This design was run with a modified .lib file in place of the original IHP SG13G2 PDK's. Gate delays, capacitances and power were changed (see the excerpt below), so these are not the results of the original IHP SG13G2. The PDK's .lef, .gds and wire RC files are unchanged.

$ cat src/rtl/ripple_carry_adder_2_stage.sv
// Two-stage pipelined ripple-carry adder: {cout,sum} = a + b + cin.
// The lower half is added in stage 1 and the upper half in stage 2, joined by a registered carry.

module RcaFullAdder (
    input  logic i_x,
    input  logic i_y,
    input  logic i_c,
    output logic o_s,
    output logic o_co
);

    assign o_s  = i_x ^ i_y ^ i_c;
    assign o_co = (i_x & i_y) | (i_c & (i_x ^ i_y));

endmodule

module ripple_carry_adder_2_stage #(
    parameter int WIDTH = 4
) (
    input  logic             clk,
    input  logic             rst,
    input  logic [WIDTH-1:0] a,
    input  logic [WIDTH-1:0] b,
    input  logic             cin,
    output logic [WIDTH-1:0] sum,
    output logic             cout
);

    localparam int LO_W = WIDTH / 2;
    localparam int HI_W = WIDTH - LO_W;

    logic [LO_W-1:0]  r_s1Lo;
    logic             r_s1C;
    logic [HI_W-1:0]  r_s1AHi;
    logic [HI_W-1:0]  r_s1BHi;
    logic [WIDTH-1:0] r_sum;
    logic             r_cout;

    logic [LO_W:0]    w_loCarry;
    logic [LO_W-1:0]  w_loSum;
    logic [HI_W:0]    w_hiCarry;
    logic [HI_W-1:0]  w_hiSum;

    assign w_loCarry[0] = cin;
    assign w_hiCarry[0] = r_s1C;

    for (genvar g = 0; g < LO_W; g++) begin : g_loChain
        RcaFullAdder uLoFa (
            .i_x  (a[g]),
            .i_y  (b[g]),
            .i_c  (w_loCarry[g]),
            .o_s  (w_loSum[g]),
            .o_co (w_loCarry[g+1])
        );
    end

    // The upper chain works on the operands captured alongside r_s1C, so its carry-in
    // always belongs to the same operand set.
    for (genvar g = 0; g < HI_W; g++) begin : g_hiChain
        RcaFullAdder uHiFa (
            .i_x  (r_s1AHi[g]),
            .i_y  (r_s1BHi[g]),
            .i_c  (w_hiCarry[g]),
            .o_s  (w_hiSum[g]),
            .o_co (w_hiCarry[g+1])
        );
    end

    // Stage 1: lower sum, lower carry, and the untouched upper operand halves.
    always_ff @(posedge clk or posedge rst) begin
        if (rst) begin
            r_s1Lo  <= '0;
            r_s1C   <= 1'b0;
            r_s1AHi <= '0;
            r_s1BHi <= '0;
        end else begin
            r_s1Lo  <= w_loSum;
            r_s1C   <= w_loCarry[LO_W];
            r_s1AHi <= a[WIDTH-1:LO_W];
            r_s1BHi <= b[WIDTH-1:LO_W];
        end
    end

    // Stage 2: merge the upper sum with the lower slice carried over from stage 1.
    always_ff @(posedge clk or posedge rst) begin
        if (rst) begin
            r_sum  <= '0;
            r_cout <= 1'b0;
        end else begin
            r_sum  <= {w_hiSum, r_s1Lo};
            r_cout <= w_hiCarry[HI_W];
        end
    end

    assign sum  = r_sum;
    assign cout = r_cout;

endmodule

$ cat config.mk
export PLATFORM = ihp-sg13g2
export DESIGN_NAME = ripple_carry_adder_2_stage
export DESIGN_NICKNAME = d
export VERILOG_FILES = /design/src/rtl/ripple_carry_adder_2_stage.sv
export SDC_FILE = /design/constraint.sdc
export NUM_CORES = 1
export LEC_CHECK = 0
export BUFFER_PORTS_ARGS = -buffer_cell sg13g2_buf_2
export CORE_AREA = 35 35 98 101
export CTS_BUF_LIST = sg13g2_buf_8 sg13g2_buf_16
export CTS_CLUSTER_DIAMETER = 30
export DETAILED_ROUTE_END_ITERATION = 10
export DIE_AREA = 0 0 133 136
export LIB_FILES = /design/modified/sg13g2_stdcell_typ_1p20V_25C.lib
export PLACE_DENSITY = 0.48
export REMOVE_ABC_BUFFERS = 1
export SETUP_SLACK_MARGIN = 0.4
export SYNTH_ARGS = -nofsm -noshare
export SYNTH_HDL_FRONTEND = slang
export SYNTH_HIERARCHICAL = 1
export SYNTH_SLANG_ARGS = --single-unit
$ cat constraint.sdc
create_clock -name clk -period 2.86 [get_ports clk]
set_input_delay 0.429 -clock clk [delete_from_list [all_inputs] [get_ports clk]]
set_output_delay 0.429 -clock clk [all_outputs]
set_load 0.01 [all_outputs]
$ cat ihp-sg13g2_excerpts/config.mk
# From ihp-sg13g2/config.mk (excerpt)
# A value set with ?= is a default, which the design's own settings replace.
export DONT_USE_CELLS += \
sg13g2_lgcp_1 \
sg13g2_sighold \
sg13g2_slgcp_1 \
sg13g2_dfrbp_2
export CORE_MARGIN ?= 17.5
export PLACE_DENSITY ?= 0.65
export MIN_ROUTING_LAYER    ?= Metal2
export MAX_ROUTING_LAYER    ?= Metal5
$ cat ihp-sg13g2_excerpts/tech.lef
# From ihp-sg13g2/lef/sg13g2_tech.lef (excerpt)
LAYER Metal2
  TYPE ROUTING ;
  DIRECTION VERTICAL ;
  PITCH 0.48 ;
  WIDTH 0.20 ;
END Metal2
LAYER Metal3
  TYPE ROUTING ;
  DIRECTION HORIZONTAL ;
  PITCH 0.42 ;
  WIDTH 0.20 ;
END Metal3
LAYER Metal4
  TYPE ROUTING ;
  DIRECTION VERTICAL ;
  PITCH 0.48 ;
  WIDTH 0.20 ;
END Metal4
LAYER Metal5
  TYPE ROUTING ;
  DIRECTION HORIZONTAL ;
  PITCH 0.42 ;
  WIDTH 0.20 ;
END Metal5
# From ihp-sg13g2/lef/sg13g2_stdcell.lef (excerpt)
SITE CoreSite
  CLASS CORE ;
  SIZE 0.48 BY 3.78 ;
END CoreSite
$ cat ihp-sg13g2_excerpts/setRC.tcl
# From ihp-sg13g2/setRC.tcl (excerpt)
# Resistance in kohm and capacitance in pF, per um of wire. Final timing uses extracted values instead.
set_layer_rc -layer Metal2 -resistance 2.53519E-03 -capacitance 1.69121E-04
set_layer_rc -layer Metal3 -resistance 1.54329E-03 -capacitance 1.82832E-04
set_layer_rc -layer Metal4 -resistance 6.31424E-04 -capacitance 1.66454E-04
set_layer_rc -layer Metal5 -resistance 6.84051E-04 -capacitance 8.57431E-05
set_wire_rc -signal -resistance 2.07259E-03 -capacitance 1.73072E-04
set_wire_rc -clock -resistance 2.48603E-03 -capacitance 1.44812E-04
$ cat ihp-sg13g2_excerpts/modified/cells.lib
/* Modified .lib (not the original IHP SG13G2 values) */
/* Excerpt of the modified library that the flow read. Cells: for some kinds of gate, the type with
   the most instances after synthesis (run 1). Some cells of the worst setup path after layout (run
   1) are included. Delay tables are given for some arcs of that path, cut to the rows and columns
   near its slews and loads. Of an arc's conditions, only those that set its delay on the path are
   kept. The other tables are samples, cut to their first index points. Other cells, attributes and
   tables are omitted. */
/* /design/modified/sg13g2_stdcell_typ_1p20V_25C.lib (modified) */
library (sg13g2_stdcell_typ_1p20V_25C) {
  delay_model : table_lookup;
  capacitive_load_unit (1,pf);
  leakage_power_unit : "1pW";
  time_unit : "1ns";
  voltage_unit : "1V";
  nom_voltage : 1.2;
  power_lut_template (POWER_7x7ds1) {
    variable_1 : input_transition_time;
    variable_2 : total_output_net_capacitance;
  }
  lu_table_template (TIMING_DELAY_7x7ds1) {
    variable_1 : input_net_transition;
    variable_2 : total_output_net_capacitance;
  }
  power_lut_template (passive_POWER_7x1ds1) {
    variable_1 : input_transition_time;
  }
  cell (sg13g2_a21oi_1) {
    area : 9.072;
    cell_leakage_power : 97.3055;
    pin (Y) {
      direction : "output";
      function : "!((A1*A2)+B1)";
      timing () {
        related_pin : "A2";
        timing_sense : negative_unate;
        timing_type : combinational;
        cell_fall (TIMING_DELAY_7x7ds1) {
          index_1 ("0.0186, 0.0966");
          index_2 ("0.001, 0.0234, 0.039");
          values ( \
            "0.04635, 0.146538, 0.214388", \
            "0.0768767, 0.186118, 0.254531" \
          );
        }
      }
    }
    pin (A1) {
      direction : "input";
      capacitance : 0.00346601;
      rise_capacitance : 0.00343381;
      fall_capacitance : 0.00349821;
    }
    pin (A2) {
      direction : "input";
      capacitance : 0.00350691;
      rise_capacitance : 0.00356019;
      fall_capacitance : 0.00345363;
    }
    pin (B1) {
      direction : "input";
      capacitance : 0.00331003;
      rise_capacitance : 0.00339112;
      fall_capacitance : 0.00322896;
    }
  }
  cell (sg13g2_buf_2) {
    area : 9.072;
    pin (X) {
      direction : "output";
      function : "A";
      timing () {
        related_pin : "A";
        timing_sense : positive_unate;
        timing_type : combinational;
        cell_rise (TIMING_DELAY_7x7ds1) {
          index_1 ("0.0186, 0.0966, 0.174");
          index_2 ("0.001, 0.0468");
          values ( \
            "0.0538256, 0.121154", \
            "0.0897681, 0.158134", \
            "0.113024, 0.182812" \
          );
        }
      }
    }
    pin (A) {
      direction : "input";
      capacitance : 0.00259307;
      rise_capacitance : 0.00263637;
      fall_capacitance : 0.00254976;
    }
  }
  cell (sg13g2_dfrbpq_1) {
    area : 48.9888;
    cell_leakage_power : 367.572;
    pin (Q) {
      direction : "output";
      function : "IQ";
      timing () {
        related_pin : "CLK";
        timing_sense : non_unate;
        timing_type : rising_edge;
        cell_rise (TIMING_DELAY_7x7ds1) {
          index_1 ("0.0186, 0.0966");
          index_2 ("0.001, 0.0234, 0.039");
          values ( \
            "0.204769, 0.290238, 0.346982", \
            "0.253987, 0.34021, 0.397106" \
          );
        }
      }
    }
    pin (CLK) {
      direction : "input";
      capacitance : 0.0034898;
      rise_capacitance : 0.00374138;
      fall_capacitance : 0.00319628;
      internal_power () {
        rise_power (passive_POWER_7x1ds1) {
          index_1 ("0.0186, 0.0966, 0.174");
          values ( \
            "0.0101631, 0.00980766, 0.00983195" \
          );
        }
      }
    }
    pin (D) {
      direction : "input";
      capacitance : 0.00178872;
      rise_capacitance : 0.00177601;
      fall_capacitance : 0.00180145;
    }
    pin (RESET_B) {
      direction : "input";
      capacitance : 0.00640919;
      rise_capacitance : 0.0064217;
      fall_capacitance : 0.00639876;
    }
    ff (IQ,IQN) {
      clear : "RESET_B'";
      clocked_on : "CLK";
      next_state : "D";
    }
  }
  cell (sg13g2_inv_2) {
    area : 7.2576;
    cell_leakage_power : 127.216;
    pin (Y) {
      direction : "output";
      function : "!(A)";
      timing () {
        related_pin : "A";
        timing_sense : negative_unate;
        timing_type : combinational;
        cell_rise (TIMING_DELAY_7x7ds1) {
          index_1 ("0.0186, 0.0966, 0.174");
          index_2 ("0.001, 0.0468, 0.078");
          values ( \
            "0.0239616, 0.112965, 0.170916", \
            "0.0451091, 0.169799, 0.230074", \
            "0.0553775, 0.214541, 0.282049" \
          );
        }
      }
    }
    pin (A) {
      direction : "input";
      capacitance : 0.00800158;
      rise_capacitance : 0.00814472;
      fall_capacitance : 0.00785842;
    }
  }
  cell (sg13g2_nor2_1) {
    area : 7.2576;
    cell_leakage_power : 44.7787;
    pin (Y) {
      direction : "output";
      function : "!(A+B)";
      timing () {
        related_pin : "B";
        timing_sense : negative_unate;
        timing_type : combinational;
        cell_rise (TIMING_DELAY_7x7ds1) {
          index_1 ("0.0186, 0.0966");
          index_2 ("0.001, 0.0234");
          values ( \
            "0.0425324, 0.201461", \
            "0.069982, 0.243826" \
          );
        }
      }
      internal_power () {
        related_pin : "B";
        rise_power (POWER_7x7ds1) {
          index_1 ("0.0186, 0.0966");
          index_2 ("0.001, 0.0234");
          values ( \
            "0.00188939, 0.00224278", \
            "0.00181883, 0.00202853" \
          );
        }
      }
    }
    pin (A) {
      direction : "input";
      capacitance : 0.00395288;
      rise_capacitance : 0.00391583;
      fall_capacitance : 0.00398993;
    }
    pin (B) {
      direction : "input";
      capacitance : 0.00379478;
      rise_capacitance : 0.0038906;
      fall_capacitance : 0.00369894;
    }
  }
  cell (sg13g2_xnor2_1) {
    area : 14.5152;
    cell_leakage_power : 177.238;
    pin (Y) {
      direction : "output";
      function : "!(A^B)";
      timing () {
        related_pin : "B";
        timing_sense : positive_unate;
        timing_type : combinational;
        when : "A";
        cell_rise (TIMING_DELAY_7x7ds1) {
          index_1 ("0.0186, 0.0966, 0.174, 0.3294");
          index_2 ("0.001, 0.0234, 0.039");
          values ( \
            "0.0748791, 0.148386, 0.195474", \
            "0.110364, 0.185528, 0.233055", \
            "0.133847, 0.209994, 0.257749", \
            "0.167016, 0.245911, 0.293435" \
          );
        }
      }
      internal_power () {
        related_pin : "B";
        rise_power (POWER_7x7ds1) {
          index_1 ("0.0186, 0.0966, 0.174");
          index_2 ("0.001, 0.0234, 0.039");
          values ( \
            "0.00715919, 0.00712944, 0.00696702", \
            "0.00685572, 0.00699761, 0.00696313", \
            "0.00686075, 0.00701015, 0.00696066" \
          );
        }
      }
    }
    pin (A) {
      direction : "input";
      capacitance : 0.00685858;
      rise_capacitance : 0.00689908;
      fall_capacitance : 0.00681809;
    }
    pin (B) {
      direction : "input";
      capacitance : 0.00620774;
      rise_capacitance : 0.00623372;
      fall_capacitance : 0.00618175;
    }
  }
}
Results with the modified .lib:
# --- Word level (Yosys, flattened, before mapping) ---
# Cells that the tools add are included.
word_totals:
  reg_bits: 12
  input_bits: 11
  out_inout_bits: 5
  elab_cells: 26
op_classes:
  n_bitwise: 20
ops:
  columns: ["cell", "n"]
  rows:
  - ["$and A1 B1 Y1", 8]
  - ["$xor A1 B1 Y1", 8]
  - ["$or A1 B1 Y1", 4]

# --- Logic depth before layout (Yosys ltp) ---
# Gate-level depths: netlist (run 1).
logic_depth:
  word_depth: 5
  mapped_depth: 4
  depth_no_buf: 4

# --- By module ---
# Netlist (run 1), hierarchy kept.
by_module_without_submodules:
  columns: ["mod", "n_inst", "cells_each", "area_per_inst_um2", "seq_area_each_um2"]
  rows:
  - ["ripple_carry_adder_2_stage", 1, 13, 595.1, 587.9]
  - ["RcaFullAdder", 4, 5, 52.6, 0.0]

# --- Least setup slack after synthesis (run 1) ---
# OpenSTA, ideal clock, no wires.
synth_path:
  kind: "input -> register"
  from: "input cin"
  to: "register r_s1Lo[1]"
  setup_time_ps: 172
  t_arrival_ps: 888
  required_time_ps: 2688
  setup_slack_ps: 1800
  cell_stages: 4
  path_buffers: 0
  cell_sequence: "a21oi_1 nor2_1 xnor2_1 xnor2_1"
synth_via:
  elab_chain_len: 3
synth_rtl:
  columns: ["element", "line", "rtl"]
  rows:
  - ["start: declaration", "24", "input logic cin,"]
  - ["$and A1 B1 Y1", "13", "assign o_co = (i_x & i_y) | (i_c & (i_x ^ i_y));"]
  - ["$or A1 B1 Y1", "13", null]
  - ["named net w_loCarry[1]", "39", "logic [LO_W:0] w_loCarry;"]
  - ["$xor A1 B1 Y1", "12", "assign o_s = i_x ^ i_y ^ i_c;"]
  - ["named net w_loSum[1]", "40", "logic [LO_W-1:0] w_loSum;"]
  - ["end signal: assignment", "77", "r_s1Lo <= w_loSum;"]
  - ["end: declaration", "32", "logic [LO_W-1:0] r_s1Lo;"]
# The timed path passes the listed nets, and every way through them passes these cells.

# --- Worst setup path in the final report (run 1) ---
# Same ends and word-level chain as after synthesis.

# --- Use of the excerpt's cells after synthesis (run 1) ---
synth_cell_usage:
  columns: ["lib_cell", "n", "total_area_um2"]
  rows:
  - ["dfrbpq_1", 12, 587.9]
  - ["xnor2_1", 8, 116.1]
  - ["nor2_1", 8, 58.1]
  - ["a21oi_1", 4, 36.3]
  - ["inv_2", 1, 7.3]
  - ["all cells", 33, 805.6]

# --- Slew, load and delay along the final worst setup path (run 1) ---
# Extracted parasitics: loads include the wires, and delays are computed at the effective capacitance, not at the whole load.
layout_path_start:
  kind: "input -> register"
  port_arrival_ns: 0.4290
layout_path_arcs:
  columns: ["lib_cell", "pins", "edges", "wire_delay_in_ns", "input_slew_ns", "output_load_pF", "arc_delay_ns"]
  rows:
  - ["buf_2", "A to X", "rise to rise", 0.0001, 0.0002, 0.0157, 0.0668]
  - ["a21oi_1", "A2 to Y", "rise to fall", 0.0000, 0.0398, 0.0055, 0.0754]
  - ["nor2_1", "B to Y", "fall to rise", 0.0000, 0.0577, 0.0167, 0.1726]
  - ["xnor2_1", "B to Y", "rise to rise", 0.0001, 0.1850, 0.0070, 0.1568]
  - ["xnor2_1", "B to Y", "rise to rise", 0.0001, 0.1202, 0.0030, 0.1243]
layout_capture:
  t_arrival_ns: 1.0254
  required_time_ns: 2.8074
  setup_slack_ns: 1.7820

Results with the modified .lib:
==> metrics.cfg, run 1 <==
[status]
status = complete, no violations

[final_layout]
final_layout_size_suffix_gt1_share_pct = 36.5
insertedDiodeCount = 0
fill_cells = 260
num-nets-final = 65
final_cells = 52
synthToLayoutAreaGrowth_pct = 26.6
mostFrequentLayoutCells = buf_2 (15), dfrbpq_1 (12), xnor2_1 (8), nor2_1 (8), a21oi_1 (4)
mostFrequentLayoutCell = buf_2
utilization_pct = 26.8

[routing]
wl_metal3_um = 539
vias_per_cell = 4.83
wl_metal2_um = 804
vias = 251
first_pass_iters = 2
routed_wirelength_um = 1340
drtIter0Drc = 10
ant_nets = 0
routed-wl-metal4_um = 0
drc = 0
post_drt_wl_per_cell_um = 25.8

[critical_path]
worst_setup_path_end_kind = flop
critPathLaunchType = input pin
max_stage_delay_ps = 170
cp.required_ps = 2810
crit_top_cell = xnor2_1
cp_max_fo = 3
cpMaxStageDelayCell = nor2_1
crit_type = in2reg
arrival_ps = 1030
worstPathCellList = buf_2, a21oi_1, nor2_1, xnor2_1, xnor2_1

[die]
dieArea_um2 = 18100
rows = 16
ioPinCount = 16
fp.dieH_um = 136
tap_cells = 0
fp.dieW_um = 133
coreArea_um2 = 3800
start_util_pct = 21.2

[cts]
root_buffer = buf_8
cts_tree = built
clock_latency_ps = 120
postCtsSetupRepairBufs = 0
clockBufferDepth = 2
clk_pin_slew_ps = 30
hold_buffers = 0
htree_levels = 1
cts_num_sinks = 12
cts_resized = 0
cts_buffers = 3

[global_route]
grt_pass1_wl_um = 1900
antenna_found_initial = 0
grt_start_max_net_pins = 8
grt_pass1_vias = 278
grtUsageTotal_pct = 1.08
overflow = 0

[yosys]
synthDistinctLibCells = 5
synth_top_area_share_pct = 73.0
synth.avg_cell_area_um2 = 24.4
synth_top_area_cell = dfrbpq_1
ys_ff_latch = 12
synth_area_leaders = dfrbpq_1 (73%), xnor2_1 (14%), nor2_1 (7.2%)
synth_cells = 33
ys.warnings.count = 7
ys_seq_area_share_pct = 73.0
synth_area_um2 = 806

[sta]
hold_slack_ps = 254
rsz0062_at_grt = no
drv_fanout = 0
skew_ps = 0.917
tns_ps = 0
fin_crit_sh_pct = 37.7
finalHoldViolCount = 0
worst_pin_slew_ps = 185
fmax_ghz = 0.928
slew_violations = 0
setup_viol = 0
maxSlewHeadroom_pct = 92.6
fin_crit_ps = 1080

[power]
power_per_cell_area_nw_per_um2 = 397
ir_drop_uv = 1060
total_power_uw = 405
p_leak_nw = 158

[placed_design]
globalplace.congestion = 0.470
io_buffers = 15
dp.cells = 49

[min_path]
hold_class = reg2reg

[run]
max_cap_viol_count = 0

## flip-flops by register name, indices dropped and copies added, names as in the netlist
name     flops
cout         1
r_s1AHi      2
r_s1BHi      2
r_s1C        1
r_s1Lo       2
sum          4
## routing by layer
metal / GRT usage (%) / up-vias / share of wire, %
Metal5: 0 / - / 0
Metal4: 0 / 0 / 0
Metal3: 1.66 / 0 / 40
Metal2: 2.79 / 98 / 60
Metal1: - / 153 / -
## cell families (layout without fill, tap and decap cells)
family                 count (synthesis)  in the layout  synth area share (%)
XOR/XNOR                               8              8                  14.4
buffers and inverters                  1             20                 0.901
flip-flops                            12             12                  73.0
AO/OA/AOI/OAI                          4              4                  4.50
AND/OR/NAND/NOR                        8              8                  7.21
## power breakdown
part           switching [mW]  internal, mW  total [mW]
combinational          0.0166        0.0184      0.0350
sequential            0.00390         0.227       0.231
clock                  0.0400        0.0989       0.139
total                  0.0605         0.345       0.405
## final timing paths
check | start | to | slack [ps] | cells after the start
min reg2reg | r_s1Lo[1] | sum[1] | 250 | 0
max reg2reg | r_s1BHi[0] | sum[3] | 1880 | 4
max | cin | r_s1Lo[1] | 1780 | 5
min in group asynchronous | rst | r_s1BHi[1] | 670 | 2
max in group asynchronous | rst | sum[1] | 1930 | 3
min | r_s1Lo[1] | sum[1] | 250 | 0
## critical path, delay by kind of cell
kind | cells | cell delay (ps)
compound gates | 1 | 80
simple gates | 1 | 170
xor+xnor | 2 | 280
buf+inv | 1 | 70
## cell usage after synthesis, drive strengths merged
cell    count
dfrbpq     12
nor2        8
xnor2       8
a21oi       4
inv         1
## per-stage QoR
stage               area [um^2]  setup WS, ps
floorplan                   806          1800
global placement            949          1690
detailed placement          949          1660
CTS                        1020          1790
global route               1020          1720
finish                     1020          1780
## area by class of cell
class | count | area, um^2 | share of cell area [%]
sequential | 12 | 588 | 57.7
multi-input combinational | 20 | 210 | 20.6
timing repair buffer | 16 | 143 | 14.1
clock buffer | 3 | 70.8 | 6.94
inverter | 1 | 7.26 | 0.712
Power figures use the tool's default switching activity.
==> inputs of run 2 (changes only) <==
==> constraint.sdc (replaced) <==
create_clock -name clk -period 1.12 [get_ports clk]
set_input_delay 0.168 -clock clk [delete_from_list [all_inputs] [get_ports clk]]
set_output_delay 0.168 -clock clk [all_outputs]
set_load 0.01 [all_outputs]
Results with the modified .lib:
==> run 2 against run 1 <==
Worst setup slack got worse by 1500 ps. Combinational power rose to 3.0 times the previous value. Final cell count rose by 3.8%. Total power grew to 2.6 times the previous value. Core utilization is 2.1 points higher. Non-clock buffer count up 2. Count of clock-buffer cells in the layout is the same. Flip-flop and latch count unchanged. Routed wire length grew 8.8%. Clock power rose to 2.6 times the previous value. Sequential power grew to 2.6 times the previous value. Largest power group unchanged.
==> metrics.cfg, run 2 (synthesis results as in run 1) <==
[sta]
fin_crit_sh_pct = 78.0
setup_viol = 0  ; unchanged
slew_violations = 0  ; unchanged
fin_crit_ps = 873
tns_ps = 0  ; unchanged
worst_pin_slew_ps = 128  ; -57.0 ps
fmax_ghz = 1.14
maxSlewHeadroom_pct = 94.9  ; +2.3 points
rsz0062_at_grt = yes
drv_fanout = 0  ; unchanged
finalHoldViolCount = 0  ; unchanged
skew_ps = 1.26  ; +0.338 ps

[min_path]
holdPathStages = 1  ; +1
hold_class = in2reg
holdPathEnd = r_s1BHi[1]
worstHoldStart = b[3]

[cts]
clockBufferDepth = 2  ; unchanged
clk_pin_slew_ps = 30  ; about the same
cts_buffers = 3  ; unchanged
clock_latency_ps = 120  ; about the same
cts_tree = built
root_buffer = buf_8
cts_num_sinks = 12  ; unchanged
htree_levels = 1  ; unchanged
hold_buffers = 0  ; unchanged

[die]
fp.dieH_um = 136  ; unchanged
rows = 16  ; unchanged
start_util_pct = 21.2  ; unchanged
dieArea_um2 = 18100  ; unchanged
tap_cells = 0  ; unchanged
coreArea_um2 = 3800  ; unchanged
ioPinCount = 16  ; unchanged
fp.dieW_um = 133  ; unchanged

[power]
power_frac_comb_pct = 10.1  ; +1.5 points
p_switching_uw = 161  ; +170%
seq_power_share_pct = 56.2  ; -0.8 points
power.internal_uw = 894  ; +160%
swShare_pct = 15.3  ; +0.38 points
power.share.clock_pct = 33.8  ; -0.5 points
p_leak_nw = 154  ; -2.1%
ir_drop_uv = 2550  ; +140%
power_per_cell_area_nw_per_um2 = 961  ; +140%
total_power_mw = 1.06  ; +160%

[critical_path]
r2r.worst_path.cells = 4  ; unchanged
worstReg2RegStart = r_s1C
cp.required_ps = 1070  ; -1740 ps
r2r_end = sum[3]
critPathLaunchType = flop
worst_setup_path_end_kind = flop
reg2reg_slack_ps = 250  ; -1630 ps
crit_type = reg2reg
cp_max_fo = 3  ; unchanged
arrival_ps = 820  ; -210 ps

[routing]
routed_wirelength_um = 1460  ; +8.8%
drc = 0  ; unchanged
post_drt_wl_per_cell_um = 27.1  ; +4.8%
drtIter0Drc = 6  ; -4
first_pass_iters = 2  ; unchanged
ant_nets = 0  ; unchanged
vias_per_cell = 4.74  ; -1.8%
vias = 256  ; +2.0%

[placed_design]
io_buffers = 15  ; unchanged
dp.cells = 49  ; unchanged
globalplace.congestion = 0.470  ; about the same
dp_hpwl_um = 1190

[final_layout]
final_layout_size_suffix_gt1_share_pct = 53.7  ; +17 points
num-nets-final = 67  ; +3.1%
largest_reg_flops = 4  ; unchanged
insertedDiodeCount = 0  ; unchanged
synthToLayoutAreaGrowth_pct = 36.3
mostFrequentLayoutCells = buf_2 (15), dfrbpq_1 (10), xnor2_1 (8)
mostFrequentLayoutCell = buf_2
final_cells = 54  ; +3.8%

[global_route]
grtUsageTotal_pct = 1.17  ; +0.089 points
antenna_found_initial = 0  ; unchanged
grt_pass1_vias = 284  ; +2.2%
grt_start_max_net_pins = 9  ; +1
grt_pass1_wl_um = 2090  ; +9.9%
overflow = 0  ; unchanged

[run]
max_cap_viol_count = 0  ; unchanged

[status]
status = complete, no violations

run 2: cell count changes in the layout (fill, tap and decap cells not counted):
cell,previous run,this run
nor2_2,0,3
dfrbpq_2,0,2
nor2_1,8,5
dfrbpq_1,12,10
a21oi_1,4,1
a21oi_2,0,3
buf_8,3,5
run 2: final cells by class:
| type | instances | area [um^2] |
|---|---|---|
| timing repair buffer | 18 | 191 |
| sequential | 12 | 591 |
| fill | 254 | 2710 |
| multi-input combinational | 20 | 238 |
| inverter | 1 | 7.26 |
| clock buffer | 3 | 70.8 |
run 2: repair_timing:
| action | 4_1_cts | 5_1_grt |
|---|---|---|
| gates resized for setup | 9 | 2 |
| setup buffers | 2 | 0 |
| setup endpoints to repair | 3 | 4 |
| pin swaps | 6 | 4 |
| endpoints found under the hold margin | 0 | 0 |
run 2: stage by stage:
step / setup slack, ps / utilization [%] / hold WS (ps) / instance area [um^2]
2_1_floorplan: 205 / - / 210 / 806
3_3_place_gp: 176 / 25.0 / 246 / 951
3_5_place_dp: 131 / 25.0 / 246 / 951
4_1_cts: 237 / 28.7 / 138 / 1090
5_1_grt: 211 / 28.9 / 135 / 1100
6_report: 247 / 28.9 / 142 / 1100
run 2: how the worst max path moves through the flow:
stage / from / cells after the start / end / slack (ps)
finish: r_s1C / 4 / sum[3] / 250
global route: r_s1C / 4 / sum[3] / 210
CTS: r_s1C / 4 / sum[3] / 240
detailed placement: r_s1C / 4 / sum[3] / 130
global placement: r_s1C / 4 / sum[3] / 180
floorplan: r_s1C / 4 / sum[3] / 210
run 2: layer usage:
layer   up-vias  track usage (%)  wire length (um)
Metal3        0             1.70               542
Metal2       96             3.14               920
Metal5        -                0                 0
Metal1      160                -                 -
Metal4        0                0                 0
run 2: power by group through the flow:
stage	Combinational [mW]	Sequential, mW	Clock, mW
final	0.106	0.593	0.356
after floorplan	0.0340	0.600	0
after CTS	0.108	0.593	0.364
after detailed placement	0.0943	0.594	0
after global placement	0.0919	0.594	0
after global routing	0.117	0.596	0.379
run 2: critical path, stage by stage, from the launching register on:
cell and delay, ps:
dfrbpq_2 260, a21oi_2 90, nor2_2 100, xnor2_1 130
xnor2_1 120
==> inputs of run 3 (changes only) <==
--- a/config.mk
+++ b/config.mk
@@ -12,7 +12,7 @@
 export DETAILED_ROUTE_END_ITERATION = 10
 export DIE_AREA = 0 0 133 136
 export LIB_FILES = /design/modified/sg13g2_stdcell_typ_1p20V_25C.lib
-export PLACE_DENSITY = 0.48
+export PLACE_DENSITY = 0.5
 export REMOVE_ABC_BUFFERS = 1
 export SETUP_SLACK_MARGIN = 0.4
 export SYNTH_ARGS = -nofsm -noshare
==> constraint.sdc (replaced) <==
create_clock -name clk -period 0.8 [get_ports clk]
set_input_delay 0.12 -clock clk [delete_from_list [all_inputs] [get_ports clk]]
set_output_delay 0.12 -clock clk [all_outputs]
set_load 0.01 [all_outputs]
Results with the modified .lib:
==> run 3 against run 2 <==
Non-clock buffer count rose by 8. Combinational power rose by 93%. Critical endpoint unchanged. Critical path depth did not move. Sequential power up 40%. Count of clock-buffer cells in the layout unchanged. Flip-flop and latch count stayed put. Clock skew is essentially flat. The run now ends with setup timing unresolved. Global-route usage barely moved. Register-to-register slack worse by 270 ps. First-iteration DRC count down 33%. Largest cell class unchanged. Via count increased by 12%. Routed wire length rose by 7.3%.
==> metrics.cfg, run 3 (synthesis results as in run 1) <==
[routing]
routed_wirelength_um = 1570  ; +7.3%
routed-wl-metal4_um = 5  ; +5 um
vias_per_cell = 4.61  ; -2.7%
post_drt_wl_per_cell_um = 25.3  ; -6.5%
ant_nets = 0  ; unchanged
vias = 286  ; +12%
top_layer_used = Metal4
first_pass_iters = 2  ; unchanged
wl_metal3_um = 535  ; -1.3%
wl_metal2_um = 1030  ; +12%
drc = 0  ; unchanged
drtIter0Drc = 4  ; -2

[critical_path]
arrival_ps = 780  ; -40 ps
cp_max_fo = 3  ; unchanged
cp_num_buf_inv = 0  ; unchanged
crit_cells = 4  ; unchanged
crit_type = reg2reg
worstReg2RegStart = r_s1BHi[0]
worst_setup_path_end_kind = flop
crit_top_cell = xnor2_1
r2r_end = sum[3]
path_delay_family = flip-flops
worstPathCellList = nor2_1, nor2_2, xnor2_1, xnor2_1
reg2reg_slack_ps = -30  ; -270 ps
cp.required_ps = 750  ; -320 ps
crit_start = r_s1BHi[0]
critPathLaunchType = flop
max_stage_delay_ps = 250  ; about the same
r2r.worst_path.cells = 4  ; unchanged
crit_end = sum[3]
cpMaxStageDelayCell = dfrbpq_2

[sta]
fmax_ghz = 1.21  ; +5.5%
tns_ps = -39.7  ; -39.7 ps
maxSlewHeadroom_pct = 95.6  ; +0.66 points
slew_violations = 0  ; unchanged
finalHoldViolCount = 0  ; unchanged
drv_fanout = 0  ; unchanged
worst_pin_slew_ps = 112  ; -16.6 ps
timing.final.ws_setup_ps = -27.9  ; -274 ps
skew_ps = 0.926  ; -0.329 ps
fin_crit_sh_pct = 103  ; +26 points
fin_crit_ps = 828  ; -45.6 ps
setup_viol = 3  ; +3
hold_slack_ps = 93.3  ; -48.3 ps
rsz0062_at_grt = yes

[cts]
cts_buffers = 3  ; unchanged
clk_pin_slew_ps = 30  ; about the same
htree_levels = 1  ; unchanged
clockBufferDepth = 2  ; unchanged
root_buffer = buf_8
cts_num_sinks = 12  ; unchanged
cts_tree = built
clock_latency_ps = 120  ; about the same

[min_path]
hold_class = in2reg
worstHoldStart = b[2]

[final_layout]
post-route-cell-area_um2 = 1300  ; +18%
final_layout_size_suffix_gt1_share_pct = 56.5  ; +2.7 points
mostFrequentLayoutCell = buf_2
final_cells = 62  ; +15%
insertedDiodeCount = 0  ; unchanged
mostFrequentLayoutCells = buf_2 (16), dfrbpq_1 (10), xnor2_1 (8)
utilization_pct = 34.1  ; +5.2 points
synthToLayoutAreaGrowth_pct = 60.8
num-nets-final = 75  ; +12%
largest_reg_flops = 4  ; unchanged

[die]
fp.dieH_um = 136  ; unchanged
rows = 16  ; unchanged
tap_cells = 0  ; unchanged
fp.dieW_um = 133  ; unchanged
ioPinCount = 16  ; unchanged
coreArea_um2 = 3800  ; unchanged
dieArea_um2 = 18100  ; unchanged
start_util_pct = 21.2  ; unchanged

[power]
p_leak_nw = 149  ; -3.4%
power_per_cell_area_nw_per_um2 = 1180  ; +23%
ir_drop_uv = 1330  ; -48%
total_power_mw = 1.54  ; +45%

[global_route]
grtUsageTotal_pct = 1.22  ; +0.050 points
overflow = 0  ; unchanged
grt_pass1_vias = 293  ; +3.2%
grt_start_max_net_pins = 7  ; -2
antenna_found_initial = 0  ; unchanged
grt_pass1_wl_um = 2220  ; +6.2%

[status]
status = complete, but fails checks
violations = setup timing

[placed_design]
globalplace.congestion = 0.469  ; -0.28%
preCtsSetupSlack_ps = -93.4  ; -225 ps
place_area_um2 = 994  ; +4.6%
dp_hpwl_um = 1180  ; -1.3%
dp.cells = 55  ; +12%
io_buffers = 15  ; unchanged

[run]
max_cap_viol_count = 0  ; unchanged

## run 3: worst min-delay path by stage
stage                 endpoint  depth (start not counted)  slack (ps)
finish              r_s1BHi[0]                          1          90
global route        r_s1BHi[1]                          1          90
CTS                 r_s1BHi[0]                          1          90
detailed placement  r_s1AHi[0]                          1         220
global placement    r_s1AHi[1]                          1         220
floorplan           r_s1AHi[0]                          0         160
## run 3: power by group
part	internal, mW	switching [mW]	total, mW
sequential	0.815	0.0145	0.830
clock	0.354	0.146	0.500
combinational	0.130	0.0748	0.205
## run 3: timing repair
item | CTS | global route
resized for setup | 18 | 7
setup buffers | 1 | 3
pin swaps | 7 | 9
hold buffers | 0 | 0
setup endpoints to repair | 23 | 11
cloned | 0 | 0
## run 3: cell type report
type,instances,area (um^2)
multi-input combinational,20,241
timing repair buffer,26,385
clock buffer,3,70.8
fill,238,2510
sequential,12,591
inverter,1,7.26
## run 3: worst reg2reg max path, stage delays in order, from the launching register on
cell	delay, ps
dfrbpq_2	250
nor2_1	110
nor2_2	80
xnor2_1	100
xnor2_1	120
## run 3: layer usage
layer	up-vias	GRT usage [%]
Metal1	172	-
Metal2	112	3.50
Metal3	2	1.60
Metal4	0	0
Metal5	-	0
